The PDK used here is IHP SG13G2 with a modified .lib file: the timing, capacitance and power values were changed, while the .lef, .gds and wire RC files are unchanged. All results below are for the modified .lib, and differ from what the original PDK gives.

## src/rtl/computer_top.sv

```systemverilog
// Minisys I/O demonstrator top: switch conditioning, enter debounce and the interactive case FSM.
// Optional power-on LED sweep is compiled in with `define STARTUP_ANIM_EN.
module computer_top #(
  parameter int unsigned SYNC_STAGES     = 2,
  parameter int unsigned DEBOUNCE_CYCLES = 16,
  parameter int unsigned STARTUP_CYCLES  = 1024
) (
  input  logic [23:0] Minisys_Switches,
  output logic [23:0] Minisys_Lights,
  input  logic        Minisys_Clock,
  input  logic [4:0]  Minisys_Button
);

  localparam int unsigned CntW        = $clog2(DEBOUNCE_CYCLES + 1);
  // Long enough for the sync chain, the debouncer and the edge detector to settle after reset.
  localparam int unsigned SettleCycles = SYNC_STAGES + DEBOUNCE_CYCLES + 4;
  localparam int unsigned SettleW      = $clog2(SettleCycles + 1);

  typedef enum logic [2:0] {StIdle, StEcho, StArmed, StResult, StStartup} state_e;

  logic        rst;
  logic [23:0] sync_q [SYNC_STAGES];
  logic [23:0] sw_s;
  logic        deb_q, deb_d1_q;
  logic [CntW-1:0]    deb_cnt_q;
  logic [SettleW-1:0] settle_q;
  logic        settled, rise, fall;
  state_e      state_q;
  logic [2:0]  case_q;
  logic [15:0] op_q, result_q;
  logic [23:0] lights_q;
  logic        unused_inputs;

  assign rst           = Minisys_Button[3];
  assign sw_s          = sync_q[SYNC_STAGES-1];
  assign unused_inputs = ^{Minisys_Button[4], Minisys_Button[2:0], sw_s[19:16]};

  always_ff @(posedge Minisys_Clock) begin
    if (rst) begin
      for (int i = 0; i < int'(SYNC_STAGES); i++) sync_q[i] <= '0;
    end else begin
      sync_q[0] <= Minisys_Switches;
      for (int i = 1; i < int'(SYNC_STAGES); i++) sync_q[i] <= sync_q[i-1];
    end
  end

  always_ff @(posedge Minisys_Clock) begin
    if (rst) begin
      deb_q     <= 1'b0;
      deb_d1_q  <= 1'b0;
      deb_cnt_q <= '0;
      settle_q  <= '0;
    end else begin
      deb_d1_q <= deb_q;
      if (!settled) settle_q <= settle_q + SettleW'(1);
      if (sw_s[20] != deb_q) begin
        if (deb_cnt_q == CntW'(DEBOUNCE_CYCLES - 1)) begin
          deb_q     <= sw_s[20];
          deb_cnt_q <= '0;
        end else begin
          deb_cnt_q <= deb_cnt_q + CntW'(1);
        end
      end else begin
        deb_cnt_q <= '0;
      end
    end
  end

  // Edges are masked until settled so an enter switch held high through reset needs a fresh
  // fall and rise before anything is captured.
  assign settled = (settle_q == SettleW'(SettleCycles));
  assign rise    = settled & deb_q & ~deb_d1_q;
  assign fall    = settled & ~deb_q & deb_d1_q;

  function automatic logic [15:0] calc(input logic [2:0] sel, input logic [15:0] op);
    logic [15:0] r;
    logic [4:0]  clz;
    logic [7:0]  rev;
    logic        pal;
    clz = 5'd16;
    pal = 1'b1;
    for (int i = 0; i < 16; i++) if (op[i]) clz = 5'(15 - i);
    for (int i = 0; i < 8; i++) begin
      rev[i] = op[7-i];
      if (op[i] != op[15-i]) pal = 1'b0;
    end
    case (sel)
      3'd0:    r = {15'b0, (op != 16'd0) && ((op & (op - 16'd1)) == 16'd0)};
      3'd1:    r = {15'b0, ^op};
      3'd2:    r = {11'b0, clz};
      3'd3:    r = {8'b0, rev};
      3'd4:    r = {7'b0, {1'b0, op[7:0]} + {1'b0, op[15:8]}};
      3'd5:    r = {8'b0, op[7:0]} - {8'b0, op[15:8]};
      3'd6:    r = 16'(op[7:0]) * 16'(op[15:8]);
      default: r = {15'b0, pal};
    endcase
    return r;
  endfunction

`ifdef STARTUP_ANIM_EN
  localparam int unsigned StepCycles = (STARTUP_CYCLES / 32 > 0) ? STARTUP_CYCLES / 32 : 1;
  localparam int unsigned StW        = $clog2(STARTUP_CYCLES + 1);
  logic [StW-1:0] startup_cnt_q;
  logic [23:0]    marker;
  assign marker = 24'd1 << (startup_cnt_q / StW'(StepCycles));
`else
  logic [31:0] unused_startup;
  assign unused_startup = STARTUP_CYCLES;
`endif

  // LED image is loaded alongside each state change so the display tracks state_q exactly.
  always_ff @(posedge Minisys_Clock) begin
    if (rst) begin
`ifdef STARTUP_ANIM_EN
      state_q       <= StStartup;
      startup_cnt_q <= '0;
`else
      state_q       <= StIdle;
`endif
      case_q   <= '0;
      op_q     <= '0;
      result_q <= '0;
      lights_q <= '0;
    end else begin
      case (state_q)
        StIdle: begin
          if (rise) begin
            case_q   <= sw_s[23:21];
            op_q     <= sw_s[15:0];
            lights_q <= {1'b0, sw_s[23:21], 4'b0, sw_s[15:0]};
            state_q  <= StEcho;
          end else begin
            lights_q <= 24'h800000;
          end
        end
        StEcho: begin
          if (fall) begin
            lights_q <= {1'b1, case_q, 4'b0, op_q};
            state_q  <= StArmed;
          end else begin
            lights_q <= {1'b0, case_q, 4'b0, op_q};
          end
        end
        StArmed: begin
          if (rise) begin
            result_q <= calc(case_q, op_q);
            lights_q <= {1'b0, case_q, 3'b0, 1'b1, calc(case_q, op_q)};
            state_q  <= StResult;
          end else begin
            lights_q <= {1'b1, case_q, 4'b0, op_q};
          end
        end
        StResult: begin
          if (fall) begin
            lights_q <= 24'h800000;
            state_q  <= StIdle;
          end else begin
            lights_q <= {1'b0, case_q, 3'b0, 1'b1, result_q};
          end
        end
`ifdef STARTUP_ANIM_EN
        StStartup: begin
          if (startup_cnt_q == StW'(STARTUP_CYCLES - 1)) begin
            lights_q <= 24'h800000;
            state_q  <= StIdle;
          end else begin
            startup_cnt_q <= startup_cnt_q + StW'(1);
            lights_q      <= marker;
          end
        end
`endif
        default: begin
          lights_q <= 24'h800000;
          state_q  <= StIdle;
        end
      endcase
    end
  end

  assign Minisys_Lights = lights_q;

endmodule

```

## config.mk

```make
export PLATFORM = ihp-sg13g2
export DESIGN_NAME = computer_top
export DESIGN_NICKNAME = d
export VERILOG_FILES = /design/src/rtl/computer_top.sv
export SDC_FILE = /design/constraint.sdc
export NUM_CORES = 1
export LEC_CHECK = 0
export BUFFER_PORTS_ARGS = -buffer_cell sg13g2_buf_2
export CORE_MARGIN = 24
export CORE_UTILIZATION = 50
export CTS_BUF_LIST = sg13g2_buf_4 sg13g2_buf_8
export DETAILED_ROUTE_END_ITERATION = 10
export LIB_FILES = /design/modified/sg13g2_stdcell_typ_1p20V_25C.lib
export PLACE_DENSITY_LB_ADDON = 0.08
export SETUP_SLACK_MARGIN = 0.2
export SLEW_MARGIN = 20
export SYNTH_ARGS = -nofsm -noshare
export SYNTH_HDL_FRONTEND = slang
export SYNTH_SLANG_ARGS = --single-unit
```

## constraint.sdc

```tcl
create_clock -name Minisys_Clock -period 2.9 [get_ports Minisys_Clock]
set_input_delay 0.58 -clock Minisys_Clock [delete_from_list [all_inputs] [get_ports Minisys_Clock]]
set_output_delay 0.58 -clock Minisys_Clock [all_outputs]
set_load 0.01 [all_outputs]
```

## ihp-sg13g2_excerpts/config.mk

```make
# Some lines of ihp-sg13g2/config.mk
# A value set with ?= is a default, which the design's own settings replace.
export DONT_USE_CELLS += \
sg13g2_lgcp_1 \
sg13g2_sighold \
sg13g2_slgcp_1 \
sg13g2_dfrbp_2
export MIN_ROUTING_LAYER    ?= Metal2
export MAX_ROUTING_LAYER    ?= Metal5
```

## ihp-sg13g2_excerpts/tech.lef

```lef
# Some lines of ihp-sg13g2/lef/sg13g2_tech.lef
LAYER Metal1
  TYPE ROUTING ;
  DIRECTION HORIZONTAL ;
  PITCH 0.42 ;
  WIDTH 0.16 ;
END Metal1
LAYER Metal2
  TYPE ROUTING ;
  DIRECTION VERTICAL ;
  PITCH 0.48 ;
  WIDTH 0.20 ;
END Metal2
LAYER Metal3
  TYPE ROUTING ;
  DIRECTION HORIZONTAL ;
  PITCH 0.42 ;
  WIDTH 0.20 ;
END Metal3
LAYER Metal4
  TYPE ROUTING ;
  DIRECTION VERTICAL ;
  PITCH 0.48 ;
  WIDTH 0.20 ;
END Metal4
LAYER Metal5
  TYPE ROUTING ;
  DIRECTION HORIZONTAL ;
  PITCH 0.42 ;
  WIDTH 0.20 ;
END Metal5
# Some lines of ihp-sg13g2/lef/sg13g2_stdcell.lef
SITE CoreSite
  CLASS CORE ;
  SIZE 0.48 BY 3.78 ;
END CoreSite
```

## ihp-sg13g2_excerpts/setRC.tcl

```tcl
# Some lines of ihp-sg13g2/setRC.tcl
# Resistance in kohm and capacitance in pF, per um of wire. Final timing uses extracted values instead.
set_layer_rc -layer Metal2 -resistance 2.53519E-03 -capacitance 1.69121E-04
set_layer_rc -layer Metal3 -resistance 1.54329E-03 -capacitance 1.82832E-04
set_layer_rc -layer Metal4 -resistance 6.31424E-04 -capacitance 1.66454E-04
set_layer_rc -layer Metal5 -resistance 6.84051E-04 -capacitance 8.57431E-05
set_wire_rc -signal -resistance 2.07259E-03 -capacitance 1.73072E-04
set_wire_rc -clock -resistance 2.48603E-03 -capacitance 1.44812E-04
```

## ihp-sg13g2_excerpts/modified/cells.lib

```liberty
/* Modified .lib (not the original IHP SG13G2 values) */
/* Excerpt of the modified library that the flow read. Cells: for some kinds of gate, the type with
   the most instances after synthesis of the first run. Some cells of the worst setup path after
   synthesis of the first run are included. Delay tables are given for some arcs of that path, cut
   to the rows and columns near its slews and loads. Of an arc's conditions, only those that set its
   delay on the path are kept. Further tables are examples, with their first few index points only.
   Everything else is left out. */
/* /design/modified/sg13g2_stdcell_typ_1p20V_25C.lib (modified) */
library (sg13g2_stdcell_typ_1p20V_25C) {
  delay_model : table_lookup;
  capacitive_load_unit (1,pf);
  leakage_power_unit : "1pW";
  time_unit : "1ns";
  voltage_unit : "1V";
  input_threshold_pct_fall : 50;
  input_threshold_pct_rise : 50;
  nom_voltage : 1.2;
  output_threshold_pct_fall : 50;
  output_threshold_pct_rise : 50;
  slew_lower_threshold_pct_fall : 20;
  slew_lower_threshold_pct_rise : 20;
  slew_upper_threshold_pct_fall : 80;
  slew_upper_threshold_pct_rise : 80;
  power_lut_template (POWER_7x7ds1) {
    variable_1 : input_transition_time;
    variable_2 : total_output_net_capacitance;
  }
  lu_table_template (TIMING_DELAY_7x7ds1) {
    variable_1 : input_net_transition;
    variable_2 : total_output_net_capacitance;
  }
  power_lut_template (passive_POWER_7x1ds1) {
    variable_1 : input_transition_time;
  }
  cell (sg13g2_a21oi_1) {
    area : 9.072;
    cell_leakage_power : 51.5147;
    pin (Y) {
      direction : "output";
      function : "!((A1*A2)+B1)";
    }
    pin (A1) {
      direction : "input";
      capacitance : 0.00253169;
    }
    pin (A2) {
      direction : "input";
      capacitance : 0.00256157;
    }
    pin (B1) {
      direction : "input";
      capacitance : 0.00241776;
    }
  }
  cell (sg13g2_a21oi_2) {
    area : 14.5152;
    pin (Y) {
      direction : "output";
      function : "!((A1*A2)+B1)";
      timing () {
        related_pin : "A2";
        timing_sense : negative_unate;
        timing_type : combinational;
        cell_fall (TIMING_DELAY_7x7ds1) {
          index_1 ("0.0966, 0.174, 0.3294");
          index_2 ("0.001, 0.0468");
          values ( \
            "0.0556474, 0.142003", \
            "0.0701756, 0.16814", \
            "0.0901449, 0.211305" \
          );
        }
      }
    }
    pin (A1) {
      direction : "input";
      capacitance : 0.00488295;
    }
    pin (A2) {
      direction : "input";
      capacitance : 0.00510744;
    }
    pin (B1) {
      direction : "input";
      capacitance : 0.00473769;
    }
  }
  cell (sg13g2_and2_1) {
    area : 9.072;
    cell_leakage_power : 96.327;
    pin (X) {
      direction : "output";
      function : "(A*B)";
      timing () {
        related_pin : "A";
        timing_sense : positive_unate;
        timing_type : combinational;
        cell_rise (TIMING_DELAY_7x7ds1) {
          index_1 ("0.0186, 0.0966, 0.174");
          index_2 ("0.001, 0.0234, 0.039");
          values ( \
            "0.0477342, 0.097259, 0.128725", \
            "0.0709108, 0.121136, 0.152548", \
            "0.0861199, 0.13694, 0.168515" \
          );
        }
      }
    }
    pin (A) {
      direction : "input";
      capacitance : 0.00231373;
    }
    pin (B) {
      direction : "input";
      capacitance : 0.00230787;
    }
  }
  cell (sg13g2_buf_1) {
    area : 7.2576;
    cell_leakage_power : 89.3568;
    pin (X) {
      direction : "output";
      function : "A";
    }
    pin (A) {
      direction : "input";
      capacitance : 0.00248973;
    }
  }
  cell (sg13g2_buf_16) {
    area : 45.36;
    pin (X) {
      direction : "output";
      function : "A";
      timing () {
        related_pin : "A";
        timing_sense : positive_unate;
        timing_type : combinational;
        cell_rise (TIMING_DELAY_7x7ds1) {
          index_1 ("0.0186, 0.0966");
          index_2 ("0.001, 0.3744, 0.624");
          values ( \
            "0.0430966, 0.100055, 0.133982", \
            "0.0720797, 0.129958, 0.163813" \
          );
        }
      }
    }
    pin (A) {
      direction : "input";
      capacitance : 0.0187549;
    }
  }
  cell (sg13g2_dfrbpq_1) {
    area : 48.9888;
    cell_leakage_power : 372.677;
    pin (Q) {
      direction : "output";
      function : "IQ";
      timing () {
        related_pin : "CLK";
        timing_sense : non_unate;
        timing_type : rising_edge;
        cell_rise (TIMING_DELAY_7x7ds1) {
          index_1 ("0.0186, 0.0966");
          index_2 ("0.001, 0.0234");
          values ( \
            "0.117234, 0.166167", \
            "0.145412, 0.194776" \
          );
        }
      }
    }
    pin (CLK) {
      direction : "input";
      capacitance : 0.00243732;
      internal_power () {
        rise_power (passive_POWER_7x1ds1) {
          index_1 ("0.0186, 0.0966");
          values ( \
            "0.00596527, 0.00575667" \
          );
        }
      }
    }
    pin (D) {
      direction : "input";
      capacitance : 0.00124927;
    }
    pin (RESET_B) {
      direction : "input";
      capacitance : 0.00447626;
    }
    ff (IQ,IQN) {
      clear : "RESET_B'";
      clocked_on : "CLK";
      next_state : "D";
    }
  }
  cell (sg13g2_inv_1) {
    area : 5.4432;
    cell_leakage_power : 32.1316;
    pin (Y) {
      direction : "output";
      function : "!(A)";
      timing () {
        related_pin : "A";
        timing_sense : negative_unate;
        timing_type : combinational;
        cell_rise (TIMING_DELAY_7x7ds1) {
          index_1 ("0.0186, 0.0966, 0.174");
          index_2 ("0.001, 0.0234, 0.039");
          values ( \
            "0.0238551, 0.0984804, 0.148639", \
            "0.0462067, 0.14776, 0.199917", \
            "0.0573728, 0.186795, 0.245035" \
          );
        }
      }
    }
    pin (A) {
      direction : "input";
      capacitance : 0.00306817;
    }
  }
  cell (sg13g2_mux2_1) {
    area : 18.144;
    cell_leakage_power : 93.6088;
    pin (X) {
      direction : "output";
      function : "(!S*A0)+(S*A1)";
      timing () {
        related_pin : "A0";
        timing_sense : positive_unate;
        timing_type : combinational;
        cell_rise (TIMING_DELAY_7x7ds1) {
          index_1 ("0.0186, 0.0966, 0.174");
          index_2 ("0.001, 0.0234, 0.039");
          values ( \
            "0.0855388, 0.162, 0.210062", \
            "0.12399, 0.200812, 0.248977", \
            "0.150155, 0.227944, 0.276265" \
          );
        }
      }
    }
    pin (A0) {
      direction : "input";
      capacitance : 0.00239127;
    }
    pin (A1) {
      direction : "input";
      capacitance : 0.00248076;
    }
    pin (S) {
      direction : "input";
      capacitance : 0.00434327;
    }
  }
  cell (sg13g2_nand2_1) {
    area : 7.2576;
    cell_leakage_power : 39.8103;
    pin (Y) {
      direction : "output";
      function : "!(A*B)";
      internal_power () {
        related_pin : "B";
        rise_power (POWER_7x7ds1) {
          index_1 ("0.0186, 0.0966, 0.174");
          index_2 ("0.001, 0.0234, 0.039");
          values ( \
            "0.00161125, 0.00173311, 0.00171273", \
            "0.00148524, 0.00162067, 0.00162496", \
            "0.00158133, 0.00156973, 0.00160038" \
          );
        }
      }
    }
    pin (A) {
      direction : "input";
      capacitance : 0.00328996;
    }
    pin (B) {
      direction : "input";
      capacitance : 0.00339506;
    }
  }
  cell (sg13g2_nand2_2) {
    area : 10.8864;
    pin (Y) {
      direction : "output";
      function : "!(A*B)";
      timing () {
        related_pin : "B";
        timing_sense : negative_unate;
        timing_type : combinational;
        cell_fall (TIMING_DELAY_7x7ds1) {
          index_1 ("0.0966, 0.174");
          index_2 ("0.001, 0.0468");
          values ( \
            "0.0711208, 0.21099", \
            "0.0877006, 0.250112" \
          );
        }
      }
    }
    pin (A) {
      direction : "input";
      capacitance : 0.00637445;
    }
    pin (B) {
      direction : "input";
      capacitance : 0.00651297;
    }
  }
  cell (sg13g2_nor2_1) {
    area : 7.2576;
    cell_leakage_power : 53.071;
    pin (Y) {
      direction : "output";
      function : "!(A+B)";
      timing () {
        related_pin : "A";
        timing_sense : negative_unate;
        timing_type : combinational;
        cell_rise (TIMING_DELAY_7x7ds1) {
          index_1 ("0.0186, 0.0966, 0.174");
          index_2 ("0.001, 0.0234, 0.039");
          values ( \
            "0.0314609, 0.129688, 0.197022", \
            "0.049208, 0.15303, 0.220591", \
            "0.058851, 0.173397, 0.241819" \
          );
        }
      }
    }
    pin (A) {
      direction : "input";
      capacitance : 0.00331434;
    }
    pin (B) {
      direction : "input";
      capacitance : 0.00318178;
    }
  }
  cell (sg13g2_o21ai_1) {
    area : 9.072;
    cell_leakage_power : 64.5864;
    pin (Y) {
      direction : "output";
      function : "!((A1+A2)*B1)";
      timing () {
        related_pin : "A1";
        timing_sense : negative_unate;
        timing_type : combinational;
        cell_fall (TIMING_DELAY_7x7ds1) {
          index_1 ("0.0966, 0.174");
          index_2 ("0.001, 0.0234");
          values ( \
            "0.0783371, 0.188914", \
            "0.096178, 0.220739" \
          );
        }
      }
    }
    pin (A1) {
      direction : "input";
      capacitance : 0.0034727;
    }
    pin (A2) {
      direction : "input";
      capacitance : 0.00344082;
    }
    pin (B1) {
      direction : "input";
      capacitance : 0.00330592;
    }
  }
  cell (sg13g2_or2_1) {
    area : 9.072;
    cell_leakage_power : 44.809;
    pin (X) {
      direction : "output";
      function : "(A+B)";
      timing () {
        related_pin : "A";
        timing_sense : positive_unate;
        timing_type : combinational;
        cell_rise (TIMING_DELAY_7x7ds1) {
          index_1 ("0.0186, 0.0966");
          index_2 ("0.001, 0.0234");
          values ( \
            "0.0631307, 0.137022", \
            "0.104754, 0.179231" \
          );
        }
      }
    }
    pin (A) {
      direction : "input";
      capacitance : 0.00259219;
    }
    pin (B) {
      direction : "input";
      capacitance : 0.00241198;
    }
  }
  cell (sg13g2_tiehi) {
    area : 7.2576;
    cell_leakage_power : 23.2264;
    pin (L_HI) {
      direction : "output";
      function : "1";
    }
  }
  cell (sg13g2_xnor2_1) {
    area : 14.5152;
    cell_leakage_power : 79.8545;
    pin (Y) {
      direction : "output";
      function : "!(A^B)";
      timing () {
        related_pin : "A";
        timing_sense : positive_unate;
        timing_type : combinational;
        when : "B";
        cell_rise (TIMING_DELAY_7x7ds1) {
          index_1 ("0.0966, 0.174, 0.3294");
          index_2 ("0.001, 0.0234, 0.039");
          values ( \
            "0.11534, 0.191889, 0.240143", \
            "0.138867, 0.216649, 0.265089", \
            "0.17287, 0.25311, 0.301575" \
          );
        }
      }
      timing () {
        related_pin : "A";
        timing_sense : non_unate;
        timing_type : combinational;
        cell_rise (TIMING_DELAY_7x7ds1) {
          index_1 ("0.0966, 0.174, 0.3294");
          index_2 ("0.001, 0.0234");
          values ( \
            "0.090951, 0.242627", \
            "0.109942, 0.273467", \
            "0.135287, 0.328018" \
          );
        }
      }
      timing () {
        related_pin : "B";
        timing_sense : non_unate;
        timing_type : combinational;
        cell_fall (TIMING_DELAY_7x7ds1) {
          index_1 ("0.0966, 0.174");
          index_2 ("0.001, 0.0234, 0.039");
          values ( \
            "0.074959, 0.192659, 0.264682", \
            "0.0924884, 0.227197, 0.302563" \
          );
        }
      }
      internal_power () {
        related_pin : "B";
        rise_power (POWER_7x7ds1) {
          index_1 ("0.0186, 0.0966");
          index_2 ("0.001, 0.0234");
          values ( \
            "0.0046137, 0.00459453", \
            "0.00441813, 0.00450957" \
          );
        }
      }
    }
    pin (A) {
      direction : "input";
      capacitance : 0.00573423;
    }
    pin (B) {
      direction : "input";
      capacitance : 0.00519008;
    }
  }
}
```

(results with the modified .lib)
# ---- The excerpt's cells in the synthesized netlist of the first run
# cell_type count area_um2
set synth_cell_usage {}
lappend synth_cell_usage {nand2_1 173 1255.6}
lappend synth_cell_usage {dfrbpq_1 110 5388.8}
lappend synth_cell_usage {a21oi_1 97 880.0}
lappend synth_cell_usage {xnor2_1 90 1306.4}
lappend synth_cell_usage {o21ai_1 83 753.0}
lappend synth_cell_usage {buf_1 81 587.9}
lappend synth_cell_usage {nor2_1 80 580.6}
lappend synth_cell_usage {and2_1 39 353.8}
lappend synth_cell_usage {inv_1 20 108.9}
lappend synth_cell_usage {or2_1 11 99.8}
lappend synth_cell_usage {mux2_1 7 127.0}
lappend synth_cell_usage {nand2_2 5 54.4}
lappend synth_cell_usage {a21oi_2 4 58.1}
lappend synth_cell_usage {buf_16 1 45.4}
lappend synth_cell_usage {tiehi 1 7.3}
lappend synth_cell_usage {{other types (18)} 252 2789.0}
lappend synth_cell_usage {total 1054 14395.7}

# ---- Slew, load and delay along the worst setup path after synthesis of the first run
# Ideal clock, no wire load.
dict set report synth_path_start {
  path_type {reg-to-reg}
  launch_clk_at_ns 0.0000
}
# cell_type pins edges input_slew_ns load_cap_pF cell_delay_ns
set synth_path_arcs {}
lappend synth_path_arcs {dfrbpq_1 {CLK -> Q} {rise -> rise} 0.0000 0.0191 0.1499}
lappend synth_path_arcs {buf_16 {A -> X} {rise -> rise} 0.0649 0.0301 0.0648}
lappend synth_path_arcs {nand2_2 {A -> Y} {rise -> fall} 0.0182 0.0107 0.0608}
lappend synth_path_arcs {xor2_1 {B -> X} {fall -> fall} 0.0572 0.0052 0.1198}
lappend synth_path_arcs {xnor2_1 {B -> Y} {fall -> rise} 0.0633 0.0254 0.2356}
lappend synth_path_arcs {xor2_1 {A -> X} {rise -> rise} 0.2628 0.0052 0.1992}
lappend synth_path_arcs {xnor2_1 {B -> Y} {rise -> rise} 0.1042 0.0142 0.1789}
lappend synth_path_arcs {xnor2_1 {A -> Y} {rise -> rise} 0.1856 0.0052 0.1561}
lappend synth_path_arcs {xnor2_1 {B -> Y} {rise -> rise} 0.0992 0.0083 0.1368}
lappend synth_path_arcs {xnor2_1 {A -> Y} {rise -> rise} 0.1197 0.0137 0.1843}
lappend synth_path_arcs {a21oi_2 {A2 -> Y} {rise -> fall} 0.1641 0.0050 0.0768}
lappend synth_path_arcs {a221oi_1 {A2 -> Y} {fall -> rise} 0.0416 0.0068 0.1455}
lappend synth_path_arcs {o21ai_1 {A1 -> Y} {rise -> fall} 0.1263 0.0159 0.1624}
lappend synth_path_arcs {o21ai_1 {A1 -> Y} {fall -> rise} 0.1269 0.0114 0.1915}
lappend synth_path_arcs {xnor2_1 {B -> Y} {rise -> fall} 0.1642 0.0032 0.1036}
lappend synth_path_arcs {o21ai_1 {A2 -> Y} {fall -> rise} 0.0685 0.0068 0.1274}
lappend synth_path_arcs {nand2_2 {B -> Y} {rise -> fall} 0.1161 0.0099 0.1034}
lappend synth_path_arcs {a21oi_2 {A1 -> Y} {fall -> rise} 0.0637 0.0012 0.0467}
dict set report synth_capture {
  arrival_time_ns 2.4433
  required_time_ns 2.8102
  path_slack_ns 0.3669
}

(results with the modified .lib)
==> results of run 1 <==
## worst reg2reg max path: cells and delay by family (launching register included)
family | cells | stage delay, ns
multiplexers | 1 | 0.21
AO/OA/AOI/OAI | 8 | 0.93
XOR/XNOR | 3 | 0.40
flip-flops | 1 | 0.20
AND/OR/NAND/NOR | 4 | 0.45
buffers and inverters | 4 | 0.34
## sequential cells by signal, summed over array words and instances, names as in the netlist
register and flops:
Minisys_Lights 21, case_q 3, deb_cnt_q 5, deb_d1_q 1, deb_q 1, op_q 16
result_q 16, settle_q 5, state_q 2, sync_q 40
## placed cells by master, fill, tap and decap left out, types with 3 or more instances in the layout
| master | n |
|---|---|
| sg13g2_o21ai_1 | 83 |
| sg13g2_dfrbpq_1 | 104 |
| sg13g2_or2_1 | 11 |
| sg13g2_buf_1 | 136 |
| sg13g2_tielo | 3 |
| sg13g2_nand4_1 | 14 |
| sg13g2_a21oi_1 | 96 |
| sg13g2_nor4_1 | 6 |
| sg13g2_a22oi_1 | 42 |
| sg13g2_a21o_1 | 15 |
| sg13g2_nand2_1 | 163 |
| sg13g2_a21oi_2 | 5 |
| sg13g2_nor2_1 | 79 |
| sg13g2_or3_1 | 5 |
| sg13g2_and2_1 | 39 |
| sg13g2_a221oi_1 | 8 |
| sg13g2_xnor2_1 | 90 |
| sg13g2_buf_8 | 21 |
| sg13g2_nand3b_1 | 5 |
| sg13g2_nor2b_1 | 54 |
| sg13g2_dfrbpq_2 | 6 |
| sg13g2_xor2_1 | 35 |
| sg13g2_nor3_1 | 15 |
| sg13g2_nand2b_1 | 17 |
| sg13g2_tiehi | 110 |
| sg13g2_mux2_1 | 7 |
| sg13g2_and4_1 | 3 |
| sg13g2_buf_2 | 67 |
| sg13g2_nand2_2 | 15 |
| sg13g2_inv_1 | 21 |
| sg13g2_nand3_1 | 22 |
## area by class of cell
class / instances / area (µm²) / share of cell area (%)
clock buffers: 17 / 401 / 2.41
clock inverters: 2 / 10.9 / 0.0655
inverters: 20 / 111 / 0.666
multi-input cells: 832 / 8180 / 49.2
flip-flops and latches: 110 / 5400 / 32.5
tie cells: 113 / 820 / 4.94
repair buffers: 207 / 1690 / 10.2
## final timing paths
path / startpoint / endpoint / slack, ns / cells past startpoint
max reg2reg: op_q[1] / Minisys_Lights[12] / 0.30 / 20
min reg2reg: sync_q[0][0] / sync_q[0][24] / 0.19 / 1
min: sync_q[0][0] / sync_q[0][24] / 0.19 / 1
max: op_q[1] / Minisys_Lights[12] / 0.30 / 20
## power by group
group          switching (mW)  internal (mW)
sequential            0.00741           1.13
combinational          0.0347         0.0173
clock                   0.330          0.382
total                   0.372           1.53
## cell families after synthesis
| kind of cell | after synthesis | synth area share, % |
|---|---|---|
| buf+inv | 110 | 6.00 |
| flops | 110 | 37.4 |
| simple gates | 451 | 25.9 |
| other cells | 2 | 0.101 |
| mux | 7 | 0.882 |
| compound gates | 249 | 17.0 |
| xor+xnor | 125 | 12.6 |
## what timing repair did
| action | CTS | global route |
|---|---|---|
| endpoints found under the setup margin | 8 | 12 |
| pin swaps | 9 | 46 |
| setup buffers | 11 | 37 |
| resized for setup | 0 | 39 |
## through the flow
step | hold WS (ns) | instance area (µm²) | setup WS, ns
floorplan | 0.182 | 15200 | 0.367
global placement | 0.183 | 15700 | 0.102
detailed placement | 0.183 | 15700 | 0.0495
CTS | 0.188 | 16200 | 0.198
global route | 0.189 | 16600 | 0.111
finish | 0.186 | 16600 | 0.301
## routing by layer
metal   GRT usage [%]  wire length [µm]  vias up
Metal3           12.5             12100      214
Metal5              0                50        -
Metal2           20.6             15500     3345
Metal1              -                 -     3977
Metal4          0.147              1300        6
==> implementation parameters, run 1 <==
Parameter                              Value

Setup path
  Ordered cell list for the critical path    buf_2, nand2_1, xnor2_1, xnor2_1, mux2_1, nand3_1, a21oi_2, nand2_2, a21oi_1, o21ai_1, a221oi_1, o21ai_1, buf_2, o21ai_1, buf_2, buf_1, xnor2_1, o21ai_1, nand2_2, a21oi_2
  CP max FO    6
  Critical-path top delay cell    sg13g2_mux2_1
  Crit path top cell by count    sg13g2_o21ai_1
  Maximum single-stage delay on the critical path    roughly 0.21 ns
  Buffers plus inverters on the worst setup path    4
  Cell family with the largest share of critical-path delay    compound AO/OA/AOI/OAI gates
  Setup Crit Path Kind    register to register
  Arrival @ worst endpoint    roughly 2.7 ns
  Startpoint type of the worst setup path    register
  Crit path capture type    register
  Required @ worst endpoint    2.99 ns

Cells and area
  Share of cells above drive strength 1    8.99%
  Diodes inserted    0
  Fin nets    between 1,000 and 1,500
  Syn-to-layout area delta    15.4%
  Final cell count without fillers    around 1,300
  Filler Cells Inserted    between 1,500 and 2,000
  Final Core Density    between 50% and 60%

Floorplan
  X dimension of the die    approximately 220 µm
  # rows    44
  Die span in y    roughly 220 µm
  Number of top-level design ports    54
  Initial Util    roughly 50%
  Tapcells    0
  Overall die area    47,400 µm²
  Std-Cell Core Area    between 20,000 and 30,000 µm²

STA
  Slew HR    between 70% and 80%
  Min cycle time layout    ~2.6 ns
  Count of final setup violators    0
  Highest achievable clock rate    about 380 MHz
  Worst-margin pin slew    between 0.5 and 0.6 ns
  Period utilisation layout    approximately nine tenths
  Max-fanout violation count    1
  Final worst clock skew    around 0.011 ns
  Final max-slew violation count    0
  Total negative slack    0 ns
  Number of hold violations in the final report    0
  Unrepaired setup endpoints after global routing    true

Clock tree
  CTS root buf    sg13g2_buf_8
  Number of sinks driven by the clock tree    110
  Number of buffers created by CTS    17
  Clock-pin slew reported for the worst setup and hold paths after clock tree synthesis    about 0.02 ns
  Largest buffer count on any clock path    2
  Total number of H-tree levels    4
  TritonCTS clock tree    built
  Skew-Pair Late Insertion Delay    around 0.18 ns
  Cts-stage hold buffer count    0

Logic synthesis
  Post-synthesis area per instance    between 10 and 15 µm²
  Count of different cell masters after synthesis    33
  Post-synthesis instance area    roughly 14,000 µm²
  Number of register bits inferred by synthesis    110
  Ys flop type    sg13g2_dfrbpq_1
  Cell type with the highest aggregate area in the netlist    sg13g2_dfrbpq_1
  Count of synthesis-stage warnings from yosys    1
  Top post-synthesis cells by area    sg13g2_dfrbpq_1, sg13g2_xnor2_1, sg13g2_nand2_1
  Fraction of the yosys area taken by sequential cells    approximately 37%
  Number of instances in the synthesized netlist    1,054
  Most frequent cell after synthesis    sg13g2_nand2_1
  Synth cell count leaders    sg13g2_nand2_1, sg13g2_dfrbpq_1, sg13g2_a21oi_1
  Synth top area share    between 30 and 40%

Global routing
  Initial antenna violation count    0
  Largest net degree at the start of global routing    17
  GR Overflow Total    0
  Vias in the first global route    slightly above 7,000
  First-pass GRT wire length    45,100 µm
  Total track usage    slightly above 8%

Routing
  Detail-routed via count per cell    between 5 and 6
  Final antenna-violating net count    0
  DRC marker count from the first detailed-route iteration    between 300 and 400
  Overall routed net length    29,000 µm
  Count of vias placed by the detailed router    about 7,500
  Number of design rule violations left after detail routing    0
  Number of search-and-repair iterations in the first detailed-routing pass    4
  Routed wire length per instance    22.3 µm

Placed design
  Last weighted congestion value of the routability-driven placer    approximately 0.52
  Quantity of I/O buffers inserted on ports    between 40 and 50
  Post-detail-place hpwl    approximately 23,000 µm
  Number of cells after detailed placement    around 1,200

Power and ir drop
  Pwr per Cell Area    114 nW/µm²
  Lkg Pwr    roughly 360 nW
  Post-route total power    1.90 mW
  Worst IR drop on VDD    roughly 7.9 mV

Status
  Violated checks    fanout limit
  Result of the run    complete, but fails checks

Worst hold path
  Class of the worst hold path    register to register

Run
  Number of violations of the max-capacitance limit    0
No activity file was read; power rests on OpenSTA's default activity.
==> inputs of run 2 (changes only) <==
--- a/config.mk
+++ b/config.mk
@@ -5,7 +5,8 @@
 export SDC_FILE = /design/constraint.sdc
 export NUM_CORES = 1
 export LEC_CHECK = 0
-export BUFFER_PORTS_ARGS = -buffer_cell sg13g2_buf_2
+export ABC_CLOCK_PERIOD_IN_PS = 2500
+export BUFFER_PORTS_ARGS = -buffer_cell sg13g2_buf_4
 export CORE_MARGIN = 24
 export CORE_UTILIZATION = 50
 export CTS_BUF_LIST = sg13g2_buf_4 sg13g2_buf_8
==> constraint.sdc (replaced) <==
create_clock -name Minisys_Clock -period 2.5 [get_ports Minisys_Clock]
set_input_delay 0.5 -clock Minisys_Clock [delete_from_list [all_inputs] [get_ports Minisys_Clock]]
set_output_delay 0.5 -clock Minisys_Clock [all_outputs]
set_load 0.01 [all_outputs]
(results with the modified .lib)
==> implementation parameters, run 2 (synthesis gave the netlist of run 1 again) <==
Parameter                              Value

Routing
  Sum of routed wire segments on Metal2    ~15,000 µm
  Count of vias placed by the detailed router    roughly 7,700
  Final antenna-violating net count    0
  Metal3 wirelength from detailed routing    between 10,000 and 15,000 µm
  Detail-routed via count per cell    around 5.5
  DRC marker count from the first detailed-route iteration    around 450
  Number of search-and-repair iterations in the first detailed-routing pass    5
  Overall routed net length    approximately 28,000 µm
  Metal4 wire length    between 1000 and 1500 µm
  Routed wire length per instance    ~20 µm
  Number of design rule violations left after detail routing    0

Worst hold path
  Class of the worst hold path    register to register

STA
  Worst-margin pin slew    0.438 ns
  Count of final setup violators    6
  Period utilisation layout    101%
  Final worst clock skew    around 0.0099 ns
  Slew HR    slightly above 80%
  Min cycle time layout    about 2.5 ns
  Least setup slack across all paths after layout    -0.0220 ns
  Unrepaired setup endpoints after global routing    true
  Number of hold violations in the final report    0
  Max-fanout violation count    1
  Highest achievable clock rate    between 300 and 400 MHz
  Final max-slew violation count    0

Clock tree
  Cts-stage hold buffer count    0
  TritonCTS clock tree    built
  Number of sinks driven by the clock tree    110
  CTS root buf    sg13g2_buf_8
  Number of buffers created by CTS    17
  Clock-pin slew reported for the worst setup and hold paths after clock tree synthesis    0.02 ns
  Skew-Pair Late Insertion Delay    between 0.15 and 0.2 ns
  Largest buffer count on any clock path    2
  Total number of H-tree levels    4

Global routing
  GR Overflow Total    0
  Total track usage    under 10%
  Largest net degree at the start of global routing    17
  Vias in the first global route    approximately 7,400
  Initial antenna violation count    0
  First-pass GRT wire length    between 40,000 and 50,000 µm

Power and ir drop
  Pwr per Cell Area    about 130 nW/µm²
  Worst IR drop on VDD    about 2.2 mV
  Lkg Pwr    approximately 340 nW

Setup path
  Buffers plus inverters on the worst setup path    6
  Startpoint type of the worst setup path    register
  Arrival @ worst endpoint    2.61 ns
  Ordered cell list for the critical path    buf_1, nand2_2, xnor2_1, xnor2_1, buf_1, buf_2, o21ai_1, and2_1, xor2_1, xor2_1, buf_2, nor2_2, o21ai_1, a221oi_1, o21ai_1, buf_2, buf_2, o21ai_1, xnor2_1, and2_1, o21ai_1, a21oi_1
  CP max FO    4
  Cell family with the largest share of critical-path delay    compound AO/OA/AOI/OAI gates
  Maximum single-stage delay on the critical path    0.21 ns
  Critical-path top delay cell    sg13g2_xor2_1
  Crit path capture type    register
  Crit path top cell by count    sg13g2_o21ai_1
  Setup Crit Path Kind    register to register
  Required @ worst endpoint    around 2.6 ns

Cells and area
  Highest-count cells in the layout ignoring fill and taps    sg13g2_buf_1, sg13g2_nand2_1, sg13g2_tiehi
  Largest register FFs    40
  Multi-input combinational cell area    a little over 8000 µm²
  Sequential standard cell area    between 5000 and 6000 µm²
  Fin nets    between 1,000 and 1,500
  Final cell count without fillers    1,398
  Filler Cells Inserted    between 1,500 and 2,000
  Diodes inserted    0
  Most frequent standard cell in the layout excluding fill and tap cells    sg13g2_buf_1
  Syn-to-layout area delta    22.5%
  Final Core Density    62.6%
  Share of cells above drive strength 1    approximately 9.8%
  Largest register by flop count    sync_q

Status
  Violated checks    fanout limit, setup timing
  Result of the run    complete, but fails checks

Placed design
  Last weighted congestion value of the routability-driven placer    approximately 0.50
  Number of cells after detailed placement    approximately 1,300
  Quantity of I/O buffers inserted on ports    42
  Post-detail-place hpwl    22,700 µm

Floorplan
  Initial Util    between 50 and 60%
  Die span in y    218 µm
  Number of top-level design ports    54
  X dimension of the die    ~220 µm
  # rows    44
  Tapcells    0
  Std-Cell Core Area    28,200 µm²
  Overall die area    approximately 47,000 µm²

Run
  Number of violations of the max-capacitance limit    0
run 2: layout make-up:
class / instances / area share (%)
repair buffers: 291 / 14.7
multi-input cells: 832 / 46.6
clock inverters: 15 / 0.463
flip-flops and latches: 110 / 30.6
clock buffers: 17 / 2.27
tie cells: 113 / 4.65
inverters: 20 / 0.617
run 2: metal layers:
metal	global-route usage, %	share of wire (%)	vias up
Metal4	0.0645	4.1	0
Metal3	12.1	42	195
Metal5	0	0	-
Metal1	-	-	4159
Metal2	20.5	54	3367
run 2: worst paths after layout:
kind                              startpoint            endpoint  slack [ns]  depth (start not counted)
worst max register to register       op_q[2]  Minisys_Lights[13]       -0.02                         22
worst max-delay path                 op_q[2]  Minisys_Lights[13]       -0.02                         22
worst min-delay path            sync_q[0][7]       sync_q[0][31]        0.19                          1
worst min register to register  sync_q[0][7]       sync_q[0][31]        0.19                          1
run 2: timing repair:
action,4_1_cts,5_1_grt
pin swaps,24,52
resized for setup,22,24
setup endpoints to repair,18,20
setup buffers,21,21
run 2: power by group:
group / internal [mW] / switching (mW)
clock network: 0.454 / 0.414
logic: 0.0262 / 0.0395
registers: 1.31 / 0.00790
run 2: through the flow:
| step | power, mW | TNS, ns | hold WS, ns | worst slack [ns] | instance area, µm² |
|---|---|---|---|---|---|
| 6_report | 2.25 | -0.0974 | 0.187 | -0.0220 | 17600 |
| 5_1_grt | 2.35 | -1.93 | 0.188 | -0.235 | 17600 |
| 4_1_cts | 2.27 | -0.0158 | 0.188 | -0.00630 | 17400 |
| 3_5_place_dp | 1.39 | -0.684 | 0.183 | -0.103 | 16700 |
| 3_3_place_gp | 1.39 | -0.195 | 0.183 | -0.0356 | 16700 |
| 2_1_floorplan | 1.36 | 0 | 0.182 | 0.0374 | 15200 |
==> inputs of run 3 (changes only) <==
--- a/config.mk
+++ b/config.mk
@@ -9,7 +9,7 @@
 export BUFFER_PORTS_ARGS = -buffer_cell sg13g2_buf_4
 export CORE_MARGIN = 24
 export CORE_UTILIZATION = 50
-export CTS_BUF_LIST = sg13g2_buf_4 sg13g2_buf_8
+export CTS_BUF_LIST = sg13g2_buf_4
 export DETAILED_ROUTE_END_ITERATION = 10
 export LIB_FILES = /design/modified/sg13g2_stdcell_typ_1p20V_25C.lib
 export PLACE_DENSITY_LB_ADDON = 0.08
(results with the modified .lib)
==> implementation parameters, run 3 (synthesis gave the netlist of run 1 again) <==
Parameter                              Value

Placed design
  Quantity of I/O buffers inserted on ports    42
  Post-detail-place hpwl    about 23,000 µm
  Last weighted congestion value of the routability-driven placer    between 0.4 and 0.5

Setup path
  Required @ worst endpoint    ~2.6 ns
  Reg2Reg Depth    22
  Arrival @ worst endpoint    around 2.7 ns
  Startpoint type of the worst setup path    register
  Crit path capture type    register
  Worst reg-to-reg setup slack    -0.04 ns
  CP max FO    6
  Setup Crit Path Kind    register to register

Clock tree
  CTS root buf    sg13g2_buf_4
  TritonCTS clock tree    built
  Number of sinks driven by the clock tree    110
  Skew-Pair Late Insertion Delay    0.22 ns
  Total number of H-tree levels    4
  Number of buffers created by CTS    17
  Clock-pin slew reported for the worst setup and hold paths after clock tree synthesis    roughly 0.04 ns
  Largest buffer count on any clock path    2

Routing
  Overall routed net length    28,600 µm
  Number of search-and-repair iterations in the first detailed-routing pass    5
  DRC marker count from the first detailed-route iteration    440
  Routed wire length per instance    approximately 20 µm
  Number of design rule violations left after detail routing    0
  Detail-routed via count per cell    between 5 and 6
  Count of vias placed by the detailed router    just under 8,000
  Final antenna-violating net count    0

Global routing
  Initial antenna violation count    0
  GR Overflow Total    0
  Largest net degree at the start of global routing    17
  First-pass GRT wire length    approximately 46,000 µm
  Vias in the first global route    about 7,400
  Total track usage    7.95%

Power and ir drop
  Worst IR drop on VDD    around 2.3 mV
  Pwr per Cell Area    roughly 110 nW/µm²
  Lkg Pwr    roughly 340 nW
  Post-route total power    ~2 mW

Cells and area
  Diodes inserted    0
  Most frequent standard cell in the layout excluding fill and tap cells    sg13g2_buf_1
  Filler Cells Inserted    between 1,500 and 2,000
  Fin nets    ~1,400
  Multi-input combinational cell area    8220 µm²
  Sequential standard cell area    about 5400 µm²
  Largest register FFs    40
  Share of cells above drive strength 1    9.74%
  Final Core Density    slightly above 60%
  Highest-count cells in the layout ignoring fill and taps    sg13g2_buf_1, sg13g2_nand2_1, sg13g2_tiehi
  Syn-to-layout area delta    21.7%
  Largest register by flop count    sync_q

Floorplan
  Overall die area    between 40,000 and 50,000 µm²
  Die span in y    roughly 220 µm
  Number of top-level design ports    54
  Tapcells    0
  Std-Cell Core Area    approximately 28,000 µm²
  X dimension of the die    around 220 µm
  Initial Util    between 50% and 60%
  # rows    44

Worst hold path
  Worst hold path depth    1
  Class of the worst hold path    register to register

STA
  Highest achievable clock rate    ~400 MHz
  Final max-slew violation count    0
  Total negative slack    -0.162 ns
  Period utilisation layout    102%
  Count of final setup violators    6
  Max-fanout violation count    1
  Least setup slack across all paths after layout    -0.0429 ns
  Unrepaired setup endpoints after global routing    true
  Final worst hold slack    about 0.19 ns
  Final worst clock skew    slightly above 0.006 ns
  Worst-margin pin slew    around 0.44 ns
  Min cycle time layout    2.54 ns
  Slew HR    roughly 82%
  Number of hold violations in the final report    0

Status
  Result of the run    complete, but fails checks
  Violated checks    fanout limit, setup timing

Run
  Number of violations of the max-capacitance limit    0
[run 3: cell types whose count changed in the layout (fill, tap and decap cells not counted)]
cell	change
sg13g2_buf_1	-2
sg13g2_buf_16	+1
sg13g2_buf_2	-2
sg13g2_buf_4	+17
sg13g2_buf_8	-16
sg13g2_dfrbpq_1	+1
sg13g2_dfrbpq_2	-1
[run 3: path summary, 6_finish.rpt]
check | startpoint | to
worst max-delay path | op_q[10] | result_q[12]
worst min-delay path | sync_q[0][22] | sync_q[0][46]
worst max register to register | op_q[10] | result_q[12]
worst min register to register | sync_q[0][22] | sync_q[0][46]
[run 3: repair_timing]
action,in CTS,in global routing
setup endpoints to repair,18,20
pin swaps,28,33
hold buffers,0,0
setup buffers,26,14
resized for setup,27,18
[run 3: final cells by class]
cell class / count / area share [%]
Inverter: 20 / 0.621
Sequential cell: 110 / 30.8
Clock inverter: 15 / 0.466
Clock buffer: 17 / 1.41
Multi-Input combinational cell: 832 / 46.9
Timing Repair Buffer: 289 / 15.0
Tie cell: 113 / 4.68
[run 3: per-stage QoR]
step / setup WS, ns / cells / cell area [µm²]
after floorplan: 0.0374 / 1165 / 15200
after global placement: -0.0356 / 1323 / 16700
after detailed placement: -0.103 / 1324 / 16700
after CTS: -0.0152 / 1382 / 17300
after global routing: -0.308 / 1396 / 17500
final: -0.0429 / 1396 / 17500
[run 3: critical path, cell delays in order (launching register included)]
cell and delay, ns:
sg13g2_dfrbpq_2 0.17, sg13g2_buf_1 0.07, sg13g2_nand2_2 0.07, sg13g2_xnor2_1 0.12, sg13g2_xnor2_1 0.14, sg13g2_xnor2_1 0.14, sg13g2_buf_2 0.09, sg13g2_buf_1 0.06
sg13g2_mux2_1 0.17, sg13g2_o21ai_1 0.06, sg13g2_xor2_1 0.19, sg13g2_buf_2 0.09, sg13g2_nor2_2 0.03, sg13g2_o21ai_1 0.14, sg13g2_a221oi_1 0.12, sg13g2_o21ai_1 0.14
sg13g2_buf_2 0.09, sg13g2_o21ai_1 0.08, sg13g2_buf_1 0.07, sg13g2_xnor2_1 0.10, sg13g2_o21ai_1 0.14, sg13g2_nand2_2 0.11, sg13g2_a21oi_2 0.06
[run 3: where the power goes]
part	internal [mW]	switching [mW]	total, mW
Combinational	0.0262	0.0394	0.0657
Clock	0.233	0.364	0.597
Sequential	1.30	0.00791	1.31
[run 3: layer usage]
metal | part of all wire [%] | global-route usage (%) | wire (µm)
Metal2 | 54 | 20.3 | 15400
Metal3 | 42 | 12.3 | 12100
Metal4 | 4.1 | 0.0737 | 1170
Metal5 | 0.031 | 0 | 9
